<file path="src/rtl/bus_cycle_controller.sv">
// bus_cycle_controller
// Turns a CPU address strobe plus decoded slave selects into a registered
// Dtack_L or Berr_L. Each slave acknowledges either after a fixed number of
// wait states or through its own external acknowledge line. A cycle that is
// never acknowledged ends in a bus error after TIMEOUT_CYCLES wait edges.
module bus_cycle_controller #(
    parameter int NUM_SLAVES     = 4,
    parameter int WAIT_W         = 4,
    parameter int TIMEOUT_CYCLES = 255
) (
    input  logic                           Clk,
    input  logic                           Reset_L,
    input  logic                           AS_L,
    input  logic [NUM_SLAVES-1:0]          Select_H,
    input  logic [NUM_SLAVES-1:0]          SlaveDtack_L,
    input  logic [NUM_SLAVES-1:0]          ExtDtackEn,
    input  logic [NUM_SLAVES*WAIT_W-1:0]   WaitStates,
    output logic                           Dtack_L,
    output logic                           Berr_L,
    output logic                           BusBusy_H,
    output logic [$clog2(NUM_SLAVES)-1:0]  ActiveSlave,
    output logic [7:0]                     ErrCount
);

    localparam int SLV_W = $clog2(NUM_SLAVES);
    localparam int CNT_W = $clog2(TIMEOUT_CYCLES + 1);

    // The count seen on the last WAIT edge before a timeout; the edge on
    // which the counter would reach TIMEOUT_CYCLES is the timeout edge.
    localparam logic [CNT_W-1:0] LAST_WAIT = CNT_W'(TIMEOUT_CYCLES - 1);

    typedef enum logic [1:0] {
        IDLE = 2'd0,
        WAIT = 2'd1,
        ACK  = 2'd2,
        BERR = 2'd3
    } state_t;

    state_t             r_state;
    state_t             w_nextState;
    logic [CNT_W-1:0]   r_count;
    logic [SLV_W-1:0]   r_activeSlave;
    logic               r_slaveValid;
    logic               r_extMode;
    logic [WAIT_W-1:0]  r_waitCnt;
    logic               r_dtackL;
    logic               r_berrL;
    logic [7:0]         r_errCount;

    logic [SLV_W-1:0]   w_selIdx;
    logic               w_selAny;
    logic               w_selExt;
    logic [WAIT_W-1:0]  w_selWait;
    logic               w_intAck;
    logic               w_extAck;
    logic               w_ack;
    logic               w_timeout;

    // Priority-pick the lowest-index asserted select along with its mode and wait count.
    always_comb begin
        w_selIdx  = '0;
        w_selAny  = 1'b0;
        w_selExt  = 1'b0;
        w_selWait = '0;
        for (int i = NUM_SLAVES - 1; i >= 0; i--) begin
            if (Select_H[i]) begin
                w_selIdx  = SLV_W'(i);
                w_selAny  = 1'b1;
                w_selExt  = ExtDtackEn[i];
                w_selWait = WaitStates[i*WAIT_W +: WAIT_W];
            end
        end
    end

    // With no slave latched neither acknowledge source may fire, leaving only the timeout.
    assign w_intAck  = r_slaveValid && !r_extMode && (r_count == CNT_W'(r_waitCnt));
    assign w_extAck  = r_slaveValid && r_extMode && !SlaveDtack_L[r_activeSlave];
    assign w_ack     = w_intAck || w_extAck;
    assign w_timeout = (r_count == LAST_WAIT);

    // Next-state decode; an acknowledge beats a timeout on the same edge.
    always_comb begin
        w_nextState = r_state;
        case (r_state)
            IDLE: begin
                if (!AS_L) begin
                    w_nextState = WAIT;
                end
            end
            WAIT: begin
                if (AS_L) begin
                    w_nextState = IDLE;
                end else if (w_ack) begin
                    w_nextState = ACK;
                end else if (w_timeout) begin
                    w_nextState = BERR;
                end
            end
            ACK, BERR: begin
                if (AS_L) begin
                    w_nextState = IDLE;
                end
            end
            default: w_nextState = IDLE;
        endcase
    end

    // State register.
    always_ff @(posedge Clk) begin
        if (!Reset_L) begin
            r_state <= IDLE;
        end else begin
            r_state <= w_nextState;
        end
    end

    // Cycle datapath: latch the slave at cycle start, count wait edges, register the strobes and tally timeouts.
    always_ff @(posedge Clk) begin
        if (!Reset_L) begin
            r_count       <= '0;
            r_activeSlave <= '0;
            r_slaveValid  <= 1'b0;
            r_extMode     <= 1'b0;
            r_waitCnt     <= '0;
            r_dtackL      <= 1'b1;
            r_berrL       <= 1'b1;
            r_errCount    <= 8'd0;
        end else begin
            r_dtackL <= (w_nextState != ACK);
            r_berrL  <= (w_nextState != BERR);

            if (r_state == IDLE && !AS_L) begin
                r_count       <= '0;
                r_activeSlave <= w_selIdx;
                r_slaveValid  <= w_selAny;
                r_extMode     <= w_selExt;
                r_waitCnt     <= w_selWait;
            end else if (r_state == WAIT) begin
                if (r_count != {CNT_W{1'b1}}) begin
                    r_count <= r_count + CNT_W'(1);
                end
            end else begin
                r_count <= '0;
            end

            if (r_state == WAIT && w_nextState == BERR && r_errCount != 8'hFF) begin
                r_errCount <= r_errCount + 8'd1;
            end
        end
    end

    assign Dtack_L     = r_dtackL;
    assign Berr_L      = r_berrL;
    assign BusBusy_H   = (r_state != IDLE);
    assign ActiveSlave = r_activeSlave;
    assign ErrCount    = r_errCount;

endmodule
</file>
<file path="config.mk">
export PLATFORM = asap7
export DESIGN_NAME = bus_cycle_controller
export DESIGN_NICKNAME = d
export VERILOG_FILES = /design/src/rtl/bus_cycle_controller.sv
export SDC_FILE = /design/constraint.sdc
export NUM_CORES = 1
export LEC_CHECK = 0
export ABC_CLOCK_PERIOD_IN_PS = 220
export BUFFER_PORTS_ARGS = -buffer_cell BUFx3_ASAP7_75t_R
export CORE_MARGIN = 2
export CORE_UTILIZATION = 48
export CORNER = BC
export DETAILED_ROUTE_END_ITERATION = 16
export HOLD_SLACK_MARGIN = 6.0
export PLACE_DENSITY = 0.75
export SETUP_SLACK_MARGIN = 15.0
export SYNTH_ARGS = -nofsm -noshare
export SYNTH_HDL_FRONTEND = slang
export SYNTH_SLANG_ARGS = --single-unit
</file>
<file path="constraint.sdc">
# times in ps, capacitances in fF
create_clock -name Clk -period 220 [get_ports Clk]
set_input_delay 44 -clock Clk [delete_from_list [all_inputs] [get_ports Clk]]
set_output_delay 44 -clock Clk [all_outputs]
set_load 5 [all_outputs]
</file>
<file path="asap7_excerpts/config.mk">
# Some lines of asap7/config.mk
# A value set with ?= is a default, which the design's own settings replace.
export DONT_USE_CELLS          = *x1p*_ASAP7* *xp*_ASAP7*
export DONT_USE_CELLS          += SDF* ICG*
export MIN_ROUTING_LAYER       ?= M2
export MIN_CLK_ROUTING_LAYER   ?= M4
export MAX_ROUTING_LAYER       ?= M7
</file>
<file path="asap7_excerpts/tech.lef">
# Some lines of asap7/lef/asap7_tech_1x_201209.lef
LAYER M1
  TYPE ROUTING ;
  DIRECTION VERTICAL ;
  PITCH 0.036 ;
  WIDTH 0.018 ;
END M1
LAYER M2
  TYPE ROUTING ;
  DIRECTION HORIZONTAL ;
  WIDTH 0.018 ;
  PITCH 0.045 0.036 ;
END M2
LAYER M3
  TYPE ROUTING ;
  DIRECTION VERTICAL ;
  PITCH 0.036 ;
  WIDTH 0.018 ;
END M3
LAYER M4
  TYPE ROUTING ;
  DIRECTION HORIZONTAL ;
  PITCH 0.048 ;
  WIDTH 0.024 ;
END M4
LAYER M5
  TYPE ROUTING ;
  DIRECTION VERTICAL ;
  PITCH 0.048 ;
  WIDTH 0.024 ;
END M5
LAYER M6
  TYPE ROUTING ;
  DIRECTION HORIZONTAL ;
  PITCH 0.064 ;
  WIDTH 0.032 ;
END M6
LAYER M7
  TYPE ROUTING ;
  DIRECTION VERTICAL ;
  PITCH 0.064 ;
  WIDTH 0.032 ;
  TYPE ROUTING ;
  DIRECTION VERTICAL ;
END M7
# Some lines of asap7/lef/asap7sc7p5t_28_R_1x_220121a.lef
SITE asap7sc7p5t
  CLASS CORE ;
  SIZE 0.054 BY 0.270 ;
END asap7sc7p5t
</file>
<file path="asap7_excerpts/setRC.tcl">
# Some lines of asap7/setRC.tcl
# kohm/um and fF/um, for estimates until the routed wires are extracted.
set_layer_rc -layer M2 -resistance 4.62311E-02 -capacitance 1.84542E-01
set_layer_rc -layer M3 -resistance 3.63251E-02 -capacitance 1.53955E-01
set_layer_rc -layer M4 -resistance 2.03083E-02 -capacitance 1.89434E-01
set_layer_rc -layer M5 -resistance 1.93005E-02 -capacitance 1.71593E-01
set_layer_rc -layer M6 -resistance 1.18619E-02 -capacitance 1.76146E-01
set_layer_rc -layer M7 -resistance 1.25311E-02 -capacitance 1.47030E-01
set_wire_rc -signal -resistance 3.23151E-02 -capacitance 1.73323E-01
set_wire_rc -clock -resistance 5.13971E-02 -capacitance 1.44549E-01
</file>
<file path="asap7_excerpts/cells.lib">
/* An excerpt, not the whole library; the values are those that the flow read. It holds, for a
   selection of cell families, the type with the most instances after synthesis. Some cells of the
   worst setup path after layout are included. Some of that path's arcs have their delay table, with
   only the index points near the path's slews and loads. All files have the units and conditions of
   the first. Everything else is left out. */
/* asap7/lib/NLDM/asap7sc7p5t_AO_RVT_FF_nldm_211120.lib.gz */
library (asap7sc7p5t_AO_RVT_FF_nldm_211120) {
  delay_model : table_lookup;
  capacitive_load_unit (1,ff);
  leakage_power_unit : "1pW";
  time_unit : "1ps";
  voltage_unit : "1V";
  nom_temperature : 0;
  nom_voltage : 0.77;
  operating_conditions (PVT_0P77V_0C) {
    process : 1;
    temperature : 0;
    voltage : 0.77;
  }
  lu_table_template (delay_template_7x7_x1) {
    variable_1 : input_net_transition;
    variable_2 : total_output_net_capacitance;
  }
  cell (AOI21x1_ASAP7_75t_R) {
    area : 0.11664;
    pin (Y) {
      direction : output;
      function : "(!A1 * !B) + (!A2 * !B)";
      max_capacitance : 23.04;
      timing () {
        related_pin : "A2";
        timing_sense : negative_unate;
        timing_type : combinational;
        cell_rise (delay_template_7x7_x1) {
          index_1 ("5, 10, 20");
          index_2 ("0.36, 0.72, 1.44");
          values ( \
            "6.61904, 7.57595, 9.43794", \
            "7.76555, 8.77546, 10.6628", \
            "9.39493, 10.5845, 12.7651" \
          );
        }
      }
    }
    pin (A1) {
      direction : input;
      capacitance : 1.23979;
      rise_capacitance : 1.22328;
      fall_capacitance : 1.23979;
    }
    pin (A2) {
      direction : input;
      capacitance : 1.08977;
      rise_capacitance : 1.08884;
      fall_capacitance : 1.08977;
    }
    pin (B) {
      direction : input;
      capacitance : 1.24162;
      rise_capacitance : 1.24162;
      fall_capacitance : 1.23913;
    }
  }
}
/* asap7/lib/NLDM/asap7sc7p5t_INVBUF_RVT_FF_nldm_220122.lib.gz */
library (asap7sc7p5t_INVBUF_RVT_FF_nldm_211120) {
  cell (INVx1_ASAP7_75t_R) {
    area : 0.04374;
    leakage_power () {
      value : 32.6162;
    }
    pin (Y) {
      direction : output;
      function : "!A";
      max_capacitance : 46.08;
    }
    pin (A) {
      direction : input;
      capacitance : 0.683716;
      rise_capacitance : 0.683678;
      fall_capacitance : 0.683716;
    }
  }
}
/* asap7/lib/NLDM/asap7sc7p5t_OA_RVT_FF_nldm_211120.lib.gz */
library (asap7sc7p5t_OA_RVT_FF_nldm_211120) {
  cell (OA211x2_ASAP7_75t_R) {
    area : 0.11664;
    leakage_power () {
      value : 109.87;
    }
    pin (Y) {
      direction : output;
      function : "(A1 * B * C) + (A2 * B * C)";
      max_capacitance : 92.16;
    }
    pin (A1) {
      direction : input;
      capacitance : 0.541166;
      rise_capacitance : 0.536639;
      fall_capacitance : 0.541166;
    }
    pin (A2) {
      direction : input;
      capacitance : 0.570419;
      rise_capacitance : 0.570067;
      fall_capacitance : 0.570419;
    }
    pin (B) {
      direction : input;
      capacitance : 0.437017;
      rise_capacitance : 0.437017;
      fall_capacitance : 0.430291;
    }
    pin (C) {
      direction : input;
      capacitance : 0.447261;
      rise_capacitance : 0.447261;
      fall_capacitance : 0.439142;
    }
  }
}
/* asap7/lib/NLDM/asap7sc7p5t_SIMPLE_RVT_FF_nldm_211120.lib.gz */
library (asap7sc7p5t_SIMPLE_RVT_FF_nldm_250407) {
  lu_table_template (delay_template_7x7) {
    variable_1 : input_net_transition;
    variable_2 : total_output_net_capacitance;
  }
  cell (NAND2x1_ASAP7_75t_R) {
    area : 0.08748;
    cell_leakage_power : 73.0228;
    leakage_power () {
      value : 73.0228;
    }
    pin (Y) {
      direction : output;
      function : "(!A) + (!B)";
      max_capacitance : 46.08;
    }
    pin (A) {
      direction : input;
      capacitance : 1.07898;
      rise_capacitance : 1.07898;
      fall_capacitance : 1.04531;
    }
    pin (B) {
      direction : input;
      capacitance : 1.08055;
      rise_capacitance : 1.07894;
      fall_capacitance : 1.08055;
    }
  }
  cell (OR3x1_ASAP7_75t_R) {
    area : 0.08748;
    pin (Y) {
      direction : output;
      function : "(A) + (B) + (C)";
      max_capacitance : 46.08;
      timing () {
        related_pin : "C";
        timing_sense : positive_unate;
        timing_type : combinational;
        cell_fall (delay_template_7x7) {
          index_1 ("10, 20, 40, 80");
          index_2 ("0.72, 1.44, 2.88");
          values ( \
            "20.6325, 23.1986, 27.4568", \
            "22.3352, 24.8895, 29.1497", \
            "24.8863, 27.5249, 31.9081", \
            "28.8688, 31.6153, 36.1276" \
          );
        }
      }
    }
    pin (A) {
      direction : input;
      capacitance : 0.653695;
      rise_capacitance : 0.653695;
      fall_capacitance : 0.652467;
    }
    pin (B) {
      direction : input;
      capacitance : 0.613187;
      rise_capacitance : 0.60146;
      fall_capacitance : 0.613187;
    }
    pin (C) {
      direction : input;
      capacitance : 0.646268;
      rise_capacitance : 0.633163;
      fall_capacitance : 0.646268;
    }
  }
  cell (OR4x1_ASAP7_75t_R) {
    area : 0.10206;
    pin (Y) {
      direction : output;
      function : "(A) + (B) + (C) + (D)";
      max_capacitance : 46.08;
      timing () {
        related_pin : "A";
        timing_sense : positive_unate;
        timing_type : combinational;
        cell_fall (delay_template_7x7) {
          index_1 ("10, 20");
          index_2 ("1.44, 2.88");
          values ( \
            "25.6279, 30.3266", \
            "28.3186, 33.0125" \
          );
        }
      }
    }
    pin (A) {
      direction : input;
      capacitance : 0.65693;
      rise_capacitance : 0.65693;
      fall_capacitance : 0.65538;
    }
    pin (B) {
      direction : input;
      capacitance : 0.613645;
      rise_capacitance : 0.602144;
      fall_capacitance : 0.613645;
    }
    pin (C) {
      direction : input;
      capacitance : 0.612334;
      rise_capacitance : 0.599666;
      fall_capacitance : 0.612334;
    }
    pin (D) {
      direction : input;
      capacitance : 0.630443;
      rise_capacitance : 0.61667;
      fall_capacitance : 0.630443;
    }
  }
  cell (OR4x2_ASAP7_75t_R) {
    area : 0.11664;
    pin (Y) {
      direction : output;
      function : "(A) + (B) + (C) + (D)";
      max_capacitance : 92.16;
      timing () {
        related_pin : "C";
        timing_sense : positive_unate;
        timing_type : combinational;
        cell_fall (delay_template_7x7) {
          index_1 ("10, 20, 40");
          index_2 ("1.44, 2.88, 5.76");
          values ( \
            "32.0426, 35.3186, 40.5636", \
            "33.772, 37.0467, 42.2917", \
            "37.1491, 40.4303, 45.6838" \
          );
        }
      }
    }
    pin (A) {
      direction : input;
      capacitance : 0.656953;
      rise_capacitance : 0.656953;
      fall_capacitance : 0.655805;
    }
    pin (B) {
      direction : input;
      capacitance : 0.61397;
      rise_capacitance : 0.602273;
      fall_capacitance : 0.61397;
    }
    pin (C) {
      direction : input;
      capacitance : 0.611683;
      rise_capacitance : 0.599487;
      fall_capacitance : 0.611683;
    }
    pin (D) {
      direction : input;
      capacitance : 0.629715;
      rise_capacitance : 0.616013;
      fall_capacitance : 0.629715;
    }
  }
  cell (OR5x1_ASAP7_75t_R) {
    area : 0.11664;
    pin (Y) {
      direction : output;
      function : "(A) + (B) + (C) + (D) + (E)";
      max_capacitance : 46.08;
      timing () {
        related_pin : "A";
        timing_sense : positive_unate;
        timing_type : combinational;
        cell_fall (delay_template_7x7) {
          index_1 ("10, 20");
          index_2 ("0.72, 1.44, 2.88");
          values ( \
            "25.8202, 29.002, 34.1527", \
            "28.3299, 31.511, 36.6507" \
          );
        }
      }
    }
    pin (A) {
      direction : input;
      capacitance : 0.56734;
      rise_capacitance : 0.56734;
      fall_capacitance : 0.565436;
    }
    pin (B) {
      direction : input;
      capacitance : 0.522478;
      rise_capacitance : 0.511084;
      fall_capacitance : 0.522478;
    }
    pin (C) {
      direction : input;
      capacitance : 0.520474;
      rise_capacitance : 0.508527;
      fall_capacitance : 0.520474;
    }
    pin (D) {
      direction : input;
      capacitance : 0.52088;
      rise_capacitance : 0.508005;
      fall_capacitance : 0.52088;
    }
    pin (E) {
      direction : input;
      capacitance : 0.561649;
      rise_capacitance : 0.547954;
      fall_capacitance : 0.561649;
    }
  }
}
/* asap7/lib/NLDM/asap7sc7p5t_SEQ_RVT_FF_nldm_220123.lib */
library (asap7sc7p5t_SEQ_RVT_FF_nldm_220123) {
  lu_table_template (delay_template_7x7) {
    variable_1 : input_net_transition;
    variable_2 : total_output_net_capacitance;
  }
  cell (DFFHQNx1_ASAP7_75t_R) {
    area : 0.2916;
    leakage_power () {
      value : 150.698;
    }
    pin (QN) {
      direction : output;
      function : "IQN";
      max_capacitance : 46.08;
    }
    pin (CLK) {
      direction : input;
      capacitance : 0.52201;
      rise_capacitance : 0.517449;
      fall_capacitance : 0.52201;
    }
    pin (D) {
      direction : input;
      capacitance : 0.62135;
      rise_capacitance : 0.62135;
      fall_capacitance : 0.619256;
    }
    ff (IQN,IQNN) {
      clocked_on : "CLK";
      next_state : "!D";
    }
  }
  cell (DFFHQNx2_ASAP7_75t_R) {
    area : 0.30618;
    pin (QN) {
      direction : output;
      function : "IQN";
      max_capacitance : 92.16;
      timing () {
        related_pin : "CLK";
        timing_sense : non_unate;
        timing_type : rising_edge;
        cell_fall (delay_template_7x7) {
          index_1 ("20, 40");
          index_2 ("1.44, 2.88, 5.76");
          values ( \
            "44.188, 48.2708, 54.794", \
            "48.1432, 52.2227, 58.7419" \
          );
        }
      }
    }
    pin (CLK) {
      direction : input;
      capacitance : 0.521959;
      rise_capacitance : 0.517415;
      fall_capacitance : 0.521959;
    }
    pin (D) {
      direction : input;
      capacitance : 0.621553;
      rise_capacitance : 0.621553;
      fall_capacitance : 0.619432;
    }
    ff (IQN,IQNN) {
      clocked_on : "CLK";
      next_state : "!D";
    }
  }
}
</file>
The excerpt's cells in the synthesized netlist.
Cells by type: DFFHQNx1 (count 28, total area 8.165 µm²); INVx1 (count 26, total area 1.137 µm²); OA211x2 (count 17, total area 1.983 µm²); NAND2x1 (count 11, total area 0.962 µm²); OR3x1 (count 11, total area 0.962 µm²); OR5x1 (count 4, total area 0.467 µm²); OR4x1 (count 4, total area 0.408 µm²); AOI21x1 (count 3, total area 0.350 µm²); OR4x2 (count 1, total area 0.117 µm²); other types (16) (count 68, total area 7.305 µm²); total (count 173, total area 21.855 µm²).

Slew, load and delay along the final worst setup path. Extracted parasitics: loads include the wires, and delays are computed at the effective capacitance, not at the whole load.

Path type: register -> register. Launch clock arrival: 38.4 ps.

Arcs: DFFHQNx2 (timing arc CLK to QN, edge in and out rise to fall, input wire delay 0.0 ps, input transition 35.2 ps, output load 1.48 fF, arc delay 47.3 ps); OR4x1 (timing arc A to Y, edge in and out fall to fall, input wire delay 0.1 ps, input transition 16.1 ps, output load 1.50 fF, arc delay 27.4 ps); OR5x1 (timing arc A to Y, edge in and out fall to fall, input wire delay 0.1 ps, input transition 14.1 ps, output load 1.65 fF, arc delay 30.7 ps); OR4x2 (timing arc C to Y, edge in and out fall to fall, input wire delay 0.2 ps, input transition 16.6 ps, output load 2.92 fF, arc delay 36.4 ps); OR3x2 (timing arc B to Y, edge in and out fall to fall, input wire delay 0.4 ps, input transition 16.3 ps, output load 7.38 fF, arc delay 36.0 ps); OR3x1 (timing arc C to Y, edge in and out fall to fall, input wire delay 0.6 ps, input transition 26.3 ps, output load 1.20 fF, arc delay 24.8 ps); AOI21x1 (timing arc A2 to Y, edge in and out fall to rise, input wire delay 0.1 ps, input transition 11.1 ps, output load 0.74 fF, arc delay 9.0 ps).

Data arrival time: 251.6 ps. Required time: 248.7 ps. Slack: -2.9 ps.

==> results.sh <==
export IMPL_count_of_synthesis_stage_warnings_from_yosys=1
export IMPL_ratio_of_cells_with_drive_above_1_in_the_final_layout_pct=48.1
export IMPL_worst_slew_pin_slew_ps=41.6
export IMPL_hold_slack_ps=20.9
export IMPL_power_density_nw_per_um2=12400
export IMPL_skew_ps=3.08
export IMPL_report_final_slew_viol_count=0
export IMPL_timing_critical_path_slowest_stage_cell="DFFHQNx2_ASAP7_75t_R"
export IMPL_cellLeakagePower_uw=0.0195
export IMPL_worst_setup_path_start_kind="flip-flop"
export IMPL_worst_ep_arrival_time_ps=252
export IMPL_port_buffer_count=43
export IMPL_place_detailed_instances=272
export IMPL_worst_path_largest_cell_delay_ps=47
export IMPL_synth_largest_type_area_fraction_pct=37.4
export IMPL_post_synth_inst_count=173
export IMPL_drtAntennaViolNets=0
export IMPL_ys_async_sr_fraction_pct=0
export IMPL_number_of_global_route_vias_before_repair=1746
export IMPL_synth_seq_area_share_pct=37.4
export IMPL_finalHoldViolCount=0
export IMPL_floorplan_die_height_um=10.7
export IMPL_final_setup_worst_slack_ps=-2.86
export IMPL_drt_first_pass_iters=3
export IMPL_insertion_delay_ps=38
export IMPL_syn2layout_area_growth_pct=29.8
export IMPL_synth_area_um2=21.9
export IMPL_critPathMaxFanout=7
export IMPL_drc=0
export IMPL_yosys_area_top_type="DFFHQNx1_ASAP7_75t_R"
export IMPL_required_time_of_the_critical_path_ps=249
export IMPL_cts_made_buffers=3
export IMPL_rsz0062_at_grt="true"
export IMPL_grt_first_pass_wirelength_um=798
export IMPL_setup_viol=1
export IMPL_yosys_register_bits=28
export IMPL_antennaDiodeCount=0
export IMPL_cts_reportedPaths_clkPinSlew_ps=36
export IMPL_final_design_area_no_fill_um2=28.4
export IMPL_nets=263
export IMPL_power_ir_vdd_worst_v=0.00309
export IMPL_worst_setup_path_type="reg2reg"
export IMPL_floorplan_die_area_um2=115
export IMPL_synth_common_cells="DFFHQNx1_ASAP7_75t_R, INVx1_ASAP7_75t_R, OA211x2_ASAP7_75t_R, NAND2x1_ASAP7_75t_R, OR3x1_ASAP7_75t_R"
export IMPL_grt_max_degree=18
export IMPL_cp_cell_instances="OR4x1 -> OR5x1 -> OR4x2 -> OR3x2 -> OR3x1 -> AOI21x1"
export IMPL_timing_max_cap_violations=0
export IMPL_cts_max_level=1
export IMPL_place_gp_congestion=0.543
export IMPL_post_layout_nonfiller_instances=279
export IMPL_cts_tree="done"
export IMPL_synthesis_area_per_instance_um2=0.126
export IMPL_core_um2=43.0
export IMPL_max_clock_path_buffers=2
export IMPL_synth_top_cells_by_area="DFFHQNx1_ASAP7_75t_R, OA211x2_ASAP7_75t_R, INVx1_ASAP7_75t_R"
export IMPL_max_slew_margin_pct=87.0
export IMPL_num_io_pins=44
export IMPL_final_min_clock_period_ps=223
export IMPL_max_freq_mhz=4490
export IMPL_detailed_place_hpwl_um=409
export IMPL_global_route_usage_total_pct=5.27
export IMPL_synth_flop_type="DFFHQNx1_ASAP7_75t_R"
export IMPL_initial_drt_markers=28
export IMPL_initial_utilization_pct=50.8
export IMPL_detailed_place_area_um2=27.7
export IMPL_netlist_cell_type_count=25
export IMPL_finalCoreUtilization_pct=65.9
export IMPL_die_w_um=10.7
export IMPL_drt_wirelength_per_cell_um=1.73
export IMPL_core_rowCount=24
export IMPL_timing_final_crit_share_pct=101
export IMPL_violations_in_the_final_reports="setup timing"
export IMPL_dp_worst_setup_slack_ps=-6.87
export IMPL_worstSetupEndpointType="flip-flop"
export IMPL_min_path_type="in2reg"
export IMPL_drt_vias_per_instance=6.19
export IMPL_route_final_wire_length_um=483
export IMPL_cts_sink_count=28
export IMPL_most_common_cell_in_the_synthesized_netlist="DFFHQNx1_ASAP7_75t_R"
export IMPL_route_vias_total=1728
export IMPL_outcome="finished, violations left"
export IMPL_number_of_nets_in_the_synthesized_netlist=204
export IMPL_layout_filler_cells=244
export IMPL_worst_path_dominant_cell_family="simple AND/OR/NAND/NOR gates"
export IMPL_cts_root_buffer="BUFx2_ASAP7_75t_R"
export IMPL_globalRoute_totalOverflow=0
export IMPL_crit_buf_inv=0
[through the flow]
step | TNS [ps] | power, µW
after global placement | -10.0 | 274
after CTS | -2.52 | 351
after global routing | -9.36 | 358
final | -2.86 | 350
after detailed placement | -16.7 | 275
after floorplan | -81.5 | 251
[sequential cells by signal, summed over array words and instances, names as in the netlist]
| register | flops |
|---|---|
| ErrCount | 8 |
| r_count | 8 |
| r_waitCnt | 4 |
| ActiveSlave | 2 |
| r_state | 2 |
| Berr_L | 1 |
| Dtack_L | 1 |
| r_extMode | 1 |
| r_slaveValid | 1 |
[per-layer routing]
layer	global-route usage (%)	wire length, µm
M7	0	0
M6	0	0
M5	1.47	10
M4	3.81	75
M3	10.4	220
M2	10.0	176
[cells by family (layout without fill, tap and decap cells)]
group                  count (synthesis)  count (layout)  share of synthesized area (%)
AO/OA/AOI/OAI                         47              47                           24.0
AND/OR/NAND/NOR                       59              59                           25.1
flip-flops                            28              28                           37.4
buffers and inverters                 30              88                           6.87
XOR/XNOR                               9               9                           6.67
[cells in the final DEF, fill, tap and decap left out, types with 4 or more instances in the layout]
master,count
AND2x2_ASAP7_75t_R,7
AND3x1_ASAP7_75t_R,6
AO21x1_ASAP7_75t_R,9
AO221x1_ASAP7_75t_R,5
BUFx3_ASAP7_75t_R,57
DFFHQNx1_ASAP7_75t_R,27
INVx1_ASAP7_75t_R,25
NAND2x1_ASAP7_75t_R,11
NOR2x1_ASAP7_75t_R,7
OA211x2_ASAP7_75t_R,17
OA21x2_ASAP7_75t_R,8
OAI21x1_ASAP7_75t_R,5
OR2x2_ASAP7_75t_R,4
OR3x1_ASAP7_75t_R,10
OR4x1_ASAP7_75t_R,4
OR5x1_ASAP7_75t_R,4
XNOR2x2_ASAP7_75t_R,6
[report_power, final]
part / switching (µW) / internal, µW
sequential: 4.42 / 197
combinational: 27.0 / 39.4
clock: 60.6 / 21.6
total: 92.0 / 258
[path summary, 6_finish.rpt]
check / from / slack, ps / endpoint / cells past startpoint
setup / recovery: r_count[6]$_SDFFE_PP0P_ / -3 / ErrCount[1]$_SDFFE_PN0P_ / 6
setup reg to reg: r_count[6]$_SDFFE_PP0P_ / -3 / ErrCount[1]$_SDFFE_PN0P_ / 6
hold reg to reg: ErrCount[7]$_SDFFE_PN0P_ / 44 / ErrCount[7]$_SDFFE_PN0P_ / 1
hold / removal: AS_L / 21 / r_state[0]$_SDFF_PN0_ / 3
[repair_timing]
action / 4_1_cts / 5_1_grt
pin swaps: 4 / 4
gates resized for setup: 2 / 0
setup endpoints to repair: 7 / 8
hold buffers: 0 / 0
gates cloned: 0 / 0
setup buffers: 2 / 1
[worst min-delay path, cell delays in order]
cell and delay (ps):
BUFx3_ASAP7_75t_R 12, INVx1_ASAP7_75t_R 6, AND3x1_ASAP7_75t_R 11
[area by class of cell]
| type | instances | area [µm²] | share of cell area (%) |
|---|---|---|---|
| multi-input cells | 115 | 12.2 | 43.0 |
| flip-flops and latches | 28 | 8.18 | 28.8 |
| repair buffers | 58 | 5.13 | 18.1 |
| well taps | 48 | 1.40 | 4.94 |
| inverters | 26 | 1.15 | 4.06 |
| clock buffers | 3 | 0.219 | 0.771 |
| clock inverters | 1 | 0.0729 | 0.257 |
No activity file was read; power rests on OpenSTA's default activity.
